[src/rtl/seg_display_ctrl_pkg.sv]
// Shared types, constants and the segment decoder for the 4-digit display controller.
package seg_pkg;

    // Control FSM states: wait for a request, convert it, load the display register.
    typedef enum logic [1:0] {
        IDLE = 2'd0,
        CONV = 2'd1,
        LOAD = 2'd2
    } state_t;

    // Digit code: 0-15 are hex digits, the two codes above them are non-numeric glyphs.
    typedef logic [4:0] digit_t;

    localparam digit_t DIG_BLANK = 5'd16;
    localparam digit_t DIG_DASH  = 5'd17;

    // Active-low segment patterns, bit order {g,f,e,d,c,b,a}.
    localparam logic [6:0] SEG_BLANK = 7'b1111111;
    localparam logic [6:0] SEG_DASH  = 7'b0111111;

    function automatic logic [6:0] seg_decode(input digit_t d);
        logic [6:0] s;
        case (d)
            5'd0:     s = 7'b1000000;
            5'd1:     s = 7'b1111001;
            5'd2:     s = 7'b0100100;
            5'd3:     s = 7'b0110000;
            5'd4:     s = 7'b0011001;
            5'd5:     s = 7'b0010010;
            5'd6:     s = 7'b0000010;
            5'd7:     s = 7'b1011000;
            5'd8:     s = 7'b0000000;
            5'd9:     s = 7'b0010000;
            5'd10:    s = 7'b0001000;
            5'd11:    s = 7'b0000011;
            5'd12:    s = 7'b1000110;
            5'd13:    s = 7'b0100001;
            5'd14:    s = 7'b0000110;
            5'd15:    s = 7'b0001110;
            DIG_DASH: s = SEG_DASH;
            default:  s = SEG_BLANK;
        endcase
        return s;
    endfunction

endpackage

[src/rtl/seg_display_ctrl_if.sv]
// Two-requester valid/ready bus feeding values to the display controller.
interface seg_display_ctrl_if;
    logic [1:0]  req_valid;
    logic [15:0] req_data0;
    logic [15:0] req_data1;
    logic [1:0]  req_ready;

    // Requester side drives values, controller side answers with ready.
    modport master (output req_valid, req_data0, req_data1, input req_ready);
    modport slave  (input req_valid, req_data0, req_data1, output req_ready);
endinterface

[src/rtl/seg_display_ctrl_bin2bcd_seq.sv]
// Sequential shift-add-3 binary-to-BCD converter: one bit per cycle, 16 cycles per value.
module bin2bcd_seq (
    input  logic        clk,
    input  logic        reset_n,
    input  logic        start,
    input  logic [15:0] bin,
    output logic        done,
    output logic [15:0] bcd,
    output logic        ovf
);

    logic        run_q;
    logic [3:0]  cnt_q;
    logic [15:0] sr_q;
    logic [19:0] bcd_q;
    logic [19:0] bcd_adj;

    // Add 3 to every BCD digit that is 5 or more, ahead of the next left shift.
    function automatic logic [19:0] add3(input logic [19:0] b);
        logic [19:0] r;
        for (int i = 0; i < 5; i++) begin
            r[4*i +: 4] = (b[4*i +: 4] >= 4'd5) ? b[4*i +: 4] + 4'd3 : b[4*i +: 4];
        end
        return r;
    endfunction

    assign bcd_adj = add3(bcd_q);

    // Load on start, then shift one binary bit into the BCD register per cycle.
    // NOTE: clocked state uses non-blocking (<=) so every register samples pre-edge values.
    always_ff @(posedge clk or negedge reset_n) begin
        if (!reset_n) begin
            run_q <= 1'b0;
            cnt_q <= 4'd0;
            sr_q  <= 16'd0;
            bcd_q <= 20'd0;
        end else if (start) begin
            run_q <= 1'b1;
            cnt_q <= 4'd0;
            sr_q  <= bin;
            bcd_q <= 20'd0;
        end else if (run_q) begin
            bcd_q <= {bcd_adj[18:0], sr_q[15]};
            sr_q  <= {sr_q[14:0], 1'b0};
            cnt_q <= cnt_q + 4'd1;
            if (cnt_q == 4'd15) begin
                run_q <= 1'b0;
            end
        end
    end

    // done is high in the cycle whose closing edge performs the last iteration.
    assign done = run_q && (cnt_q == 4'd15);
    assign bcd  = bcd_q[15:0];
    assign ovf  = |bcd_q[19:16];

endmodule

[src/rtl/seg_display_ctrl.sv]
// Round-robin intake of two requesters, BCD conversion and multiplexed 7-segment scan.
module seg_display_ctrl
    import seg_pkg::*;
#(
    parameter int REFRESH_DIV = 100000,
    parameter bit BLANK_LZ    = 1'b1
) (
    input  logic               clk,
    input  logic               reset_n,
    seg_display_ctrl_if.slave  req,
    output logic               busy,
    output logic               src,
    output logic [6:0]         seg,
    output logic [3:0]         an
);

    localparam int PW = (REFRESH_DIV > 1) ? $clog2(REFRESH_DIV) : 1;

    state_t          state_q, state_d;
    logic            last_q;
    logic            gnt;
    logic            conv_start;
    logic            disp_load;
    logic            conv_done;
    logic [15:0]     conv_bcd;
    logic            conv_ovf;
    digit_t [3:0]    disp_q, disp_d;
    logic [PW-1:0]   presc_q;
    logic [1:0]      idx_q;

    bin2bcd_seq u_bin2bcd (
        .clk     (clk),
        .reset_n (reset_n),
        .start   (conv_start),
        .bin     (gnt ? req.req_data1 : req.req_data0),
        .done    (conv_done),
        .bcd     (conv_bcd),
        .ovf     (conv_ovf)
    );

    // Round-robin pick: on a tie, take the requester after the last one granted.
    always_comb begin
        gnt = req.req_valid[1];
        if (req.req_valid == 2'b11) begin
            gnt = ~last_q;
        end
    end

    // Next-state and handshake decode for the control FSM.
    // NOTE: every always_comb output gets a default first so no path can infer a latch.
    always_comb begin
        state_d       = state_q;
        req.req_ready = 2'b00;
        conv_start    = 1'b0;
        disp_load     = 1'b0;
        case (state_q)
            IDLE: begin
                req.req_ready = gnt ? {req.req_valid[1], 1'b0} : {1'b0, req.req_valid[0]};
                if (req.req_valid[gnt]) begin
                    conv_start = 1'b1;
                    state_d    = CONV;
                end
            end
            CONV: begin
                if (conv_done) begin
                    state_d = LOAD;
                end
            end
            LOAD: begin
                disp_load = 1'b1;
                state_d   = IDLE;
            end
            default: state_d = IDLE;
        endcase
    end

    // FSM state register and round-robin pointer (pointer also records the granted source).
    always_ff @(posedge clk or negedge reset_n) begin
        if (!reset_n) begin
            state_q <= IDLE;
            last_q  <= 1'b1;
        end else begin
            state_q <= state_d;
            if (conv_start) begin
                last_q <= gnt;
            end
        end
    end

    assign busy = (state_q == CONV);

    // Build the next display set: dashes on overflow, else digits with optional leading-zero blanking.
    always_comb begin
        for (int i = 0; i < 4; i++) begin
            disp_d[i] = {1'b0, conv_bcd[4*i +: 4]};
        end
        if (conv_ovf || (conv_bcd[15:12] > 4'd9)) begin
            disp_d = {4{DIG_DASH}};
        end else if (BLANK_LZ && (conv_bcd[15:12] == 4'd0)) begin
            disp_d[3] = DIG_BLANK;
            if (conv_bcd[11:8] == 4'd0) begin
                disp_d[2] = DIG_BLANK;
                if (conv_bcd[7:4] == 4'd0) begin
                    disp_d[1] = DIG_BLANK;
                end
            end
        end
    end

    // Front display buffer: loaded whole in LOAD so the scan never sees a half-built value.
    // NOTE: this small register set is reset so the panel is blank, not random, after reset.
    always_ff @(posedge clk or negedge reset_n) begin
        if (!reset_n) begin
            disp_q <= {4{DIG_BLANK}};
            src    <= 1'b0;
        end else if (disp_load) begin
            disp_q <= disp_d;
            src    <= last_q;
        end
    end

    // Free-running prescaler; the digit index advances on its wrap.
    always_ff @(posedge clk or negedge reset_n) begin
        if (!reset_n) begin
            presc_q <= '0;
            idx_q   <= 2'd0;
        end else if (presc_q == PW'(REFRESH_DIV - 1)) begin
            presc_q <= '0;
            idx_q   <= idx_q + 2'd1;
        end else begin
            presc_q <= presc_q + 1'b1;
        end
    end

    // Registered pin drivers: one active-low anode and its decoded segment pattern.
    always_ff @(posedge clk or negedge reset_n) begin
        if (!reset_n) begin
            seg <= SEG_BLANK;
            an  <= 4'hF;
        end else begin
            seg <= seg_decode(disp_q[idx_q]);
            an  <= ~(4'b0001 << idx_q);
        end
    end

endmodule
[src/flat_wrapper.sv]
// flat-port wrapper written by rule: the top's interface ports become plain ports
module seg_display_ctrl_flat import seg_pkg::*;
#(
    parameter int REFRESH_DIV = 100000,
    parameter bit BLANK_LZ    = 1'b1
)
  (clk, reset_n, busy, src, seg, an, req_req_valid, req_req_data0, req_req_data1, req_req_ready);
  seg_display_ctrl_if req_i ();
  input  logic clk;
  input  logic reset_n;
  output logic busy;
  output logic src;
  output logic [6:0] seg;
  output logic [3:0] an;
  input wire logic [$bits(req_i.req_valid)-1:0] req_req_valid;
  input wire logic [$bits(req_i.req_data0)-1:0] req_req_data0;
  input wire logic [$bits(req_i.req_data1)-1:0] req_req_data1;
  output wire logic [$bits(req_i.req_ready)-1:0] req_req_ready;
  assign req_i.req_valid = req_req_valid;
  assign req_i.req_data0 = req_req_data0;
  assign req_i.req_data1 = req_req_data1;
  assign req_req_ready = req_i.req_ready;
  seg_display_ctrl #(.REFRESH_DIV(REFRESH_DIV), .BLANK_LZ(BLANK_LZ)) u_core (.clk(clk), .reset_n(reset_n), .req(req_i), .busy(busy), .src(src), .seg(seg), .an(an));
endmodule
[config.mk]
export PLATFORM = ihp-sg13g2
export DESIGN_NAME = seg_display_ctrl_flat
export DESIGN_NICKNAME = d
export VERILOG_FILES = /design/src/rtl/seg_display_ctrl_pkg.sv /design/src/rtl/seg_display_ctrl_if.sv /design/src/rtl/seg_display_ctrl_bin2bcd_seq.sv /design/src/rtl/seg_display_ctrl.sv /design/src/flat_wrapper.sv
export SDC_FILE = /design/constraint.sdc
export NUM_CORES = 1
export LEC_CHECK = 0
export ABC_CLOCK_PERIOD_IN_PS = 1150
export BUFFER_PORTS_ARGS = -buffer_cell sg13g2_buf_2
export CAP_MARGIN = 10
export CORE_MARGIN = 35
export CORE_UTILIZATION = 30
export CTS_BUF_LIST = sg13g2_buf_16
export DETAILED_ROUTE_END_ITERATION = 16
export SYNTH_ARGS = -nofsm -noshare
export SYNTH_HDL_FRONTEND = slang
export SYNTH_SLANG_ARGS = --single-unit
[constraint.sdc]
create_clock -name clk -period 1.15 [get_ports clk]
set_input_delay 0.1725 -clock clk [delete_from_list [all_inputs] [get_ports clk]]
set_output_delay 0.1725 -clock clk [all_outputs]
set_load 0.02 [all_outputs]
* Yosys cells after proc, flatten, opt, wreduce, memory -nomap -nowiden *
Memories as Yosys holds them, arrays and structs flattened. A register that Yosys moved wholly into a read port is not among the register bits.
Cells that the tools add are included.

word-level totals
  register bits after elaboration = 88
  memories = 1
  input port bits = 36
  bits in read-only memories = 224

memories
  name              words  bits a word  read ports  clocked after memory_dff  write ports  line                        text
  (name not given)  32     7            1           1                         0            seg_display_ctrl_pkg.sv:23  case (d)

operators by class
  reductions and logical operators = 10
  mux-type cells = 34
  eq/ne operators = 7
  bitwise operators = 2
  $add $sub $neg = 8
  order comparisons = 8
  shift-type cells = 1

operator list
  cell                                                                                  count
  16-bit 2-to-1 mux                                                                     3
  20-bit 2-to-1 mux                                                                     2
  15-bit 2-to-1 mux                                                                     2
  4-bit 2-to-1 mux                                                                      6
  4-bit by 3-bit greater-or-equal comparator with 1-bit output (second input constant)  5
  17-bit by 1-bit adder with 17-bit output (second input constant)                      1
  17-bit equality test (second input constant)                                          1
  17-bit 2-to-1 mux                                                                     1
  4-bit by 2-bit adder with 4-bit output (second input constant)                        4
  5-bit 2-to-1 mux                                                                      3
  4-bit logical NOT                                                                     3
  5-bit binary-select mux with 2-bit select                                             1
  10-bit 2-to-1 mux                                                                     1
  1-bit 2-to-1 mux                                                                      9
  2-bit 2-to-1 mux                                                                      4
  4-bit by 1-bit adder with 4-bit output (second input constant)                        1
  2-bit equality test (second input constant)                                           2
  4-bit equality test (second input constant)                                           1
  4-bit > comparator (second input constant)                                            1
  2-bit by 1-bit != test with 1-bit output (second input constant)                      2
  4-bit NOT                                                                             1
  2-bit case mux with 2 select lines                                                    1
  4-bit OR reduction                                                                    1
  1-bit by 2-bit left shift with 4-bit output (first input constant)                    1
  13 further kinds                                                                      13

* Depth between registers and ports, before layout *
Gate-level depths: netlist (run 1).

  word-level depth = 7
  mapped depth = 8

* Hierarchy *
Synthesis (run 1) repeated with hierarchy kept, for this count alone.

second synthesis, totals
  cells, all modules = 519
  area total of the unflattened synthesis = 8,936.9 um^2

modules (own cells, without submodules)
  module            cells an instance  area an instance (um^2)  times used
  seg_display_ctrl  258                4,858.3                  1
  bin2bcd_seq       261                4,078.6                  1

* Worst setup path after synthesis (run 1) *
No wires, ideal clock.

  path type = register to register
  from = register u_core.idx_q[1]
  to = register u_core.seg[3]
  library setup time = 0.121 ns
  required time = 1.029 ns
  cell stages (with the launch flop) = 8
  arrival time = 0.992 ns
  clock period less this slack = 1.113 ns
  setup slack = 0.037 ns
  cells stage by stage = dfrbpq_1 > buf_4 > mux4_1 > buf_2 > buf_2 > a221oi_1 > a21oi_1 > nor2_1

on the way
  word-level cells in the longest chain between the ends = 2

RTL lines
  element                                    line                     text
  start, declared                            seg_display_ctrl.sv:29   logic [1:0] idx_q;
  start signal, assigned                     seg_display_ctrl.sv:129  idx_q <= idx_q + 2'd1;
  5-bit binary-select mux with 2-bit select  seg_display_ctrl.sv:141  seg <= seg_decode(disp_q[idx_q]);
  5-bit 2-to-1 mux (implied by the code)     seg_display_ctrl.sv:141
  end, declared                              seg_display_ctrl.sv:13   output logic [6:0] seg,

No other way between the ends. The select of a mux whose other input is x is not followed.
A chain may end at the register's enable or synchronous reset.

* Worst setup path in the final report (run 1) *
  from = register u_core.idx_q[1]
  to = register u_core.seg[2]

The elaborated chain is that of the path after synthesis.

==> results.txt, run 1 <==
Ports: 51
Fin crit share: 96.0%
Net count after synthesis: 550
Final Setup Violations: 0
Metal4 Routed Length: 371 um
Crit end category: flip-flop
Syn avg cell area: 16.9 um2
GR Overflow Total: 0
Synth Instances: 514
Crit-path cells: mux4_1 > buf_1 > nand2b_1 > o21ai_1 > a221oi_1
Failing checks: fanout limit
IO Port Bufs: 50
Worst setup SP type: flip-flop
WP data arrival: 1.19 ns
Leak Pwr: 1180 nW
Post-DP HPWL: 12400 um
Distinct cells, synth: 30
Slowest cell on crit path: mux4_1
Largest family of logic cells by synthesized area: simple AND/OR/NAND/NOR gates
R2R Path End: u_core.seg[2]
Mapped Area: 8710 um2
Peak Freq: 906 MHz
Starting DRT DRC Count: 267
Clock transition at path regs: 0.03 ns
Tap Count: 0
Setup Skew: 0.00838 ns
Largest net degree at the start of global routing: 17
Yosys warnings: 1
Sequential share of the synthesized area: 53.4%
Vias in the first global route: 3948
GP Congestion: 0.509
Run status: finished, violations left
HP Start: req_req_valid[0]
Placed insts: 603
Peak supply drop: 10900 uV
Filler Cells Inserted: 1780
Post-CTS Hold Fix Bufs: 0
Hold depth: 3
Final Util: 36.5%
Hold slack: 0.182 ns
Diode count: 0
Site Rows: 44
Simple-Gate Fraction of Synth Area: 15.7%
Core Area: 28300 um2
Pins over their fanout limit: 1
Worst-margin pin slew: 0.274 ns
Clock root cell: buf_16
Clock Sinks: 95
FF-to-FF path depth: 5
Non-Filler Instances: 626
Clock Path Buffers: 2
First-pass GRT wire length: 25000 um
Seq cells post-synth: 95
Vias per Instance: 6.04
# nets final: 663
H-tree Lvls: 4
Tot GR Track Use: 3.68%
CTS tree: built
Area delta synth->final: 18.5%
DR pass1 iterations: 4
Unrepaired setup endpoints after global routing: true
Initial Util: 30.8%
Critical Path RT: 1.23 ns
Xor and xnor area share after synthesis: 4.50%
Kind of critical path: reg2reg
Rel. slew slack: 89.1%
R2R Setup Slk: 0.05 ns
Reg2reg start: u_core.idx_q[1]
Most frequent cells in the layout: dfrbpq_1 (92), buf_2 (67), buf_1 (65)
Final Cell Area: 10300 um2
Die H: 240 um
CP Max Fanout: 6
Complex-gate fraction of the synthesized area: 13.7%
Via count: 3781
Most common cell after layout, fill and taps aside: dfrbpq_1
Crit-path max cell delay: 0.27 ns
Reg area: 4660 um2
Hold Crit Class: in2reg
DRT antenna net count: 0
Die area: 57800 um2
Min Tclk post-route: 1.10 ns
Width of the die: 240 um
Cell Area, Placed: 9480 um2
Mux cell area share after synthesis: 5.71%
Tot Pwr: 11.3 mW
Final count of hold timing violations: 0
Power Dens Cells: 1090 nW/um2
Antenna violations before repair: 0
WL/cell: 24.9 um
Max-Cap Viols: 0
Drc violations: 0
Total wire length: 15600 um
Clk Latency, worst-skew pair: 0.22 ns
Slew Limit Fails: 0
Worst Hold Endpoint: u_core.last_q
Multi-input combinational cell area: 3450 um2
Share of cells above drive strength 1: 15.7%
Metal2 WL: 8620 um
Metal3 Wirelength: 6610 um
TritonCTS Buffers: 17
## state kept, by name, indices dropped and copies added, names as in the netlist
name	count
u_core.presc_q	17
u_core.u_bin2bcd.cnt_q	4
u_core.last_q	1
u_core.u_bin2bcd.bcd_q	20
u_core.seg	7
u_core.u_bin2bcd.sr_q	16
u_core.state_q	2
u_core.src	1
u_core.u_bin2bcd.run_q	1
u_core.idx_q	2
u_core.disp_q	20
u_core.an	4
## layer usage
layer	vias up	GRT usage [%]	part of all wire, %
Metal5	-	0	0
Metal4	0	0.0592	2.4
Metal3	59	5.67	42
Metal1	2041	-	-
Metal2	1681	9.37	55
## through the flow
stage | worst slack (ns) | setup TNS [ns]
after floorplan | 0.0371 | 0
after global placement | 0.0490 | 0
after detailed placement | 0.00277 | 0
after CTS | 0.0245 | 0
after global routing | -0.00746 | -0.0140
final | 0.0459 | 0
## layout make-up
| type | instances | area share [%] |
|---|---|---|
| clock inverter | 1 | 0.0527 |
| timing repair buffer | 138 | 11.6 |
| inverter | 43 | 2.29 |
| clock buffer | 17 | 7.47 |
| sequential | 95 | 45.1 |
| multi-input combinational | 332 | 33.5 |
## cells in the mapped netlist, drive strengths merged
cell / instances / area share (%)
dfrbpq: 95 / 53
and4: 4 / 0.67
inv: 43 / 2.7
xnor2: 18 / 3.0
buf: 44 / 4.3
xor2: 9 / 1.5
and3: 2 / 0.29
a21o: 6 / 0.87
o21ai: 48 / 5.0
nand4: 4 / 0.50
nand3: 14 / 1.5
or2: 5 / 0.52
nand2: 40 / 3.3
mux2: 19 / 4.0
nor3: 9 / 1.0
a21oi: 35 / 3.6
a221oi: 5 / 0.83
nor2: 46 / 3.9
nor4: 4 / 0.50
and2: 21 / 2.2
nor2b: 7 / 0.73
a22oi: 27 / 3.4
nand3b: 1 / 0.15
mux4: 4 / 1.7
nand2b: 4 / 0.42
## how the worst max path moves through the flow
stage                                 start               end  slack, ns
after floorplan             u_core.idx_q[1]     u_core.seg[3]       0.04
after CTS                 u_core.state_q[1]  req_req_ready[0]       0.02
final                       u_core.idx_q[1]     u_core.seg[2]       0.05
after global placement      u_core.idx_q[1]     u_core.seg[6]       0.05
after detailed placement    u_core.idx_q[1]     u_core.seg[0]      0.003
after global routing        u_core.idx_q[1]     u_core.seg[0]     -0.007
## repair_timing
| action | CTS | global route |
|---|---|---|
| pin swaps | 0 | 2 |
| endpoints found under the setup margin | 2 | 21 |
| gates resized for setup | 3 | 7 |
| setup buffers | 1 | 4 |
## power by group
part | internal [mW] | total, mW | switching [mW]
Clock | 2.13 | 3.08 | 0.944
Combinational | 1.02 | 2.26 | 1.24
Sequential | 5.50 | 5.92 | 0.423
Total | 8.65 | 11.3 | 2.61
## critical path, delay by kind of cell, from the launching register on
family          cells  cell delay, ns
compound gates      2            0.21
buf+inv             1            0.12
flops               1            0.23
mux                 1            0.27
simple gates        1            0.13
## kinds of logic after synthesis
family / Yosys count
flops: 95
simple gates: 161
mux: 23
buf+inv: 87
compound gates: 121
xor+xnor: 27
Power figures use the tool's default switching activity.
==> inputs of run 2 (changes only) <==
--- a/constraint.sdc
+++ b/constraint.sdc
@@ -3,2 +3,2 @@
 set_output_delay 0.1725 -clock clk [all_outputs]
-set_load 0.02 [all_outputs]
+set_load 0.1 [all_outputs]
==> run 2 against run 1 <==
Effect of this change: the run still ends with fanout limit unresolved; sequential cell count is the same; sequential power is essentially flat; power grew 1.9%; utilization grew 0.54 points; non-clock buffer count grew 10; hold slack lost 0.0051 ns; critical path depth is the same; setup slack gained 0.0071 ns; wire length grew 1.9%; global-route usage is essentially flat; fmax grew 0.65%; combinational power grew 11%; largest power group unchanged; highest routed layer is now Metal5.
==> results.txt, run 2 (synthesis gave the netlist of run 1 again) <==
Rel. slew slack: 90.0%
Pins over their fanout limit: 1
Top Usage Layer GRT: Metal2
Fin crit share: 95.4%
Clock Sinks: 95
Final Setup Violations: 0
H-tree Lvls: 4
DR pass1 iterations: 4
Peak supply drop: 15400 uV
Ports: 51
TritonCTS Buffers: 17
Die H: 240 um
Metal3 Use GR: 5.54%
GP Congestion: 0.509
GR Util Metal2: 9.61%
Post-CTS Hold Fix Bufs: 0
Unrepaired setup endpoints after global routing: false
Core Area: 28300 um2
DRT antenna net count: 0
WL/cell: 25.0 um
Max-Cap Viols: 0
Most common cell after layout, fill and taps aside: dfrbpq_1
Final Cell Area: 10500 um2
Metal4 Use GR: 0%
Area delta synth->final: 20.2%
IO Port Bufs: 50
CP delay by family, top: multiplexers
Clock transition at path regs: 0.02 ns
Setup TNS: 0 ns
CTS tree: built
# nets final: 673
Drc violations: 0
Regs by FF count: u_core.disp_q x20, u_core.u_bin2bcd.bcd_q x20, u_core.presc_q x17
First-pass GRT wire length: 24800 um
Worst setup SP type: flip-flop
Slew Limit Fails: 0
Tot GR Track Use: 3.68%
Antenna violations before repair: 0
Initial Util: 30.8%
Buffer and inverter count on the worst path: 1
Leak Pwr: 1170 nW
Hold slack: 0.177 ns
Slowest cell on crit path: mux4_1
Diode count: 0
Width of the die: 240 um
Most frequent cells in the layout: dfrbpq_1 (93), buf_1 (77), buf_2 (64)
Clock Path Buffers: 2
Failing checks: fanout limit
WP data arrival: 1.18 ns
Vias in the first global route: 3867
Final count of hold timing violations: 0
Post-DP HPWL: 12600 um
Worst-margin pin slew: 0.250 ns
Placed insts: 608
Setup Skew: 0.00871 ns
Critical Path RT: 1.23 ns
Total wire length: 15900 um
Largest net degree at the start of global routing: 17
CP Max Fanout: 6
Tap Count: 0
Site Rows: 44
Min Tclk post-route: 1.10 ns
Hold Crit Class: in2async
Non-Filler Instances: 636
Via count: 3814
Run status: finished, violations left
Die area: 57800 um2
Clock root cell: buf_16
Crit-path max cell delay: 0.32 ns
Crit-path cells: mux4_1 > buf_1 > nand2b_1 > o21ai_1 > a221oi_1
Peak Freq: 912 MHz
Cell Area, Placed: 9590 um2
Crit end category: flip-flop
Power Dens Cells: 1100 nW/um2
Vias per Instance: 6.00
Share of cells above drive strength 1: 15.7%
Starting DRT DRC Count: 170
Clk Latency, worst-skew pair: 0.22 ns
Kind of critical path: reg2reg
GR Overflow Total: 0
==> run 2: cell count changes in the layout (fill, tap and decap cells not counted), sizes merged <==
cell  before  now
buf      155  165
==> run 2: area by class of cell <==
| class | instances | area, um2 |
|---|---|---|
| clock inverters | 1 | 5.44 |
| multi-input cells | 332 | 3470 |
| repair buffers | 148 | 1330 |
| flip-flops and latches | 95 | 4660 |
| inverters | 43 | 234 |
| clock buffers | 17 | 771 |
| fillers | 1786 | 17800 |
==> run 2: repair_timing <==
action	4_1_cts	5_1_grt
setup buffers	1	9
resized for setup	1	13
pin swaps	0	2
setup endpoints to repair	2	33
==> run 2: per-stage QoR <==
step / setup WS (ns) / util [%] / total power, mW
3_3_place_gp: 0.0482 / 33.9 / 8.29
3_5_place_dp: -0.0951 / 33.9 / 8.39
5_1_grt: 0.00311 / 37.1 / 12.0
4_1_cts: 0.00253 / 36.7 / 11.5
2_1_floorplan: -0.0120 / - / 7.61
6_report: 0.0530 / 37.1 / 11.5
==> run 2: metal layers <==
metal,vias to the layer above,wire [um]
Metal5,-,5
Metal4,2,544
Metal3,99,6420
Metal2,1659,8920
Metal1,2054,-
==> run 2: report_power, final <==
part / total (mW) / switching (mW) / internal (mW)
logic: 2.50 / 1.43 / 1.06
clock network: 3.09 / 0.959 / 2.13
registers: 5.89 / 0.390 / 5.50
==> run 2: path summary, 6_finish.rpt <==
path,cells past startpoint,end,slack [ns],startpoint
min,1,u_core.u_bin2bcd.bcd_q[12],0.18,reset_n
max,5,u_core.seg[2],0.05,u_core.idx_q[1]
min in group clk,3,u_core.last_q,0.18,req_req_valid[0]
min reg2reg,1,u_core.presc_q[3],0.28,u_core.presc_q[3]
max in group asynchronous,5,u_core.seg[4],0.17,reset_n
max reg2reg,5,u_core.seg[2],0.05,u_core.idx_q[1]
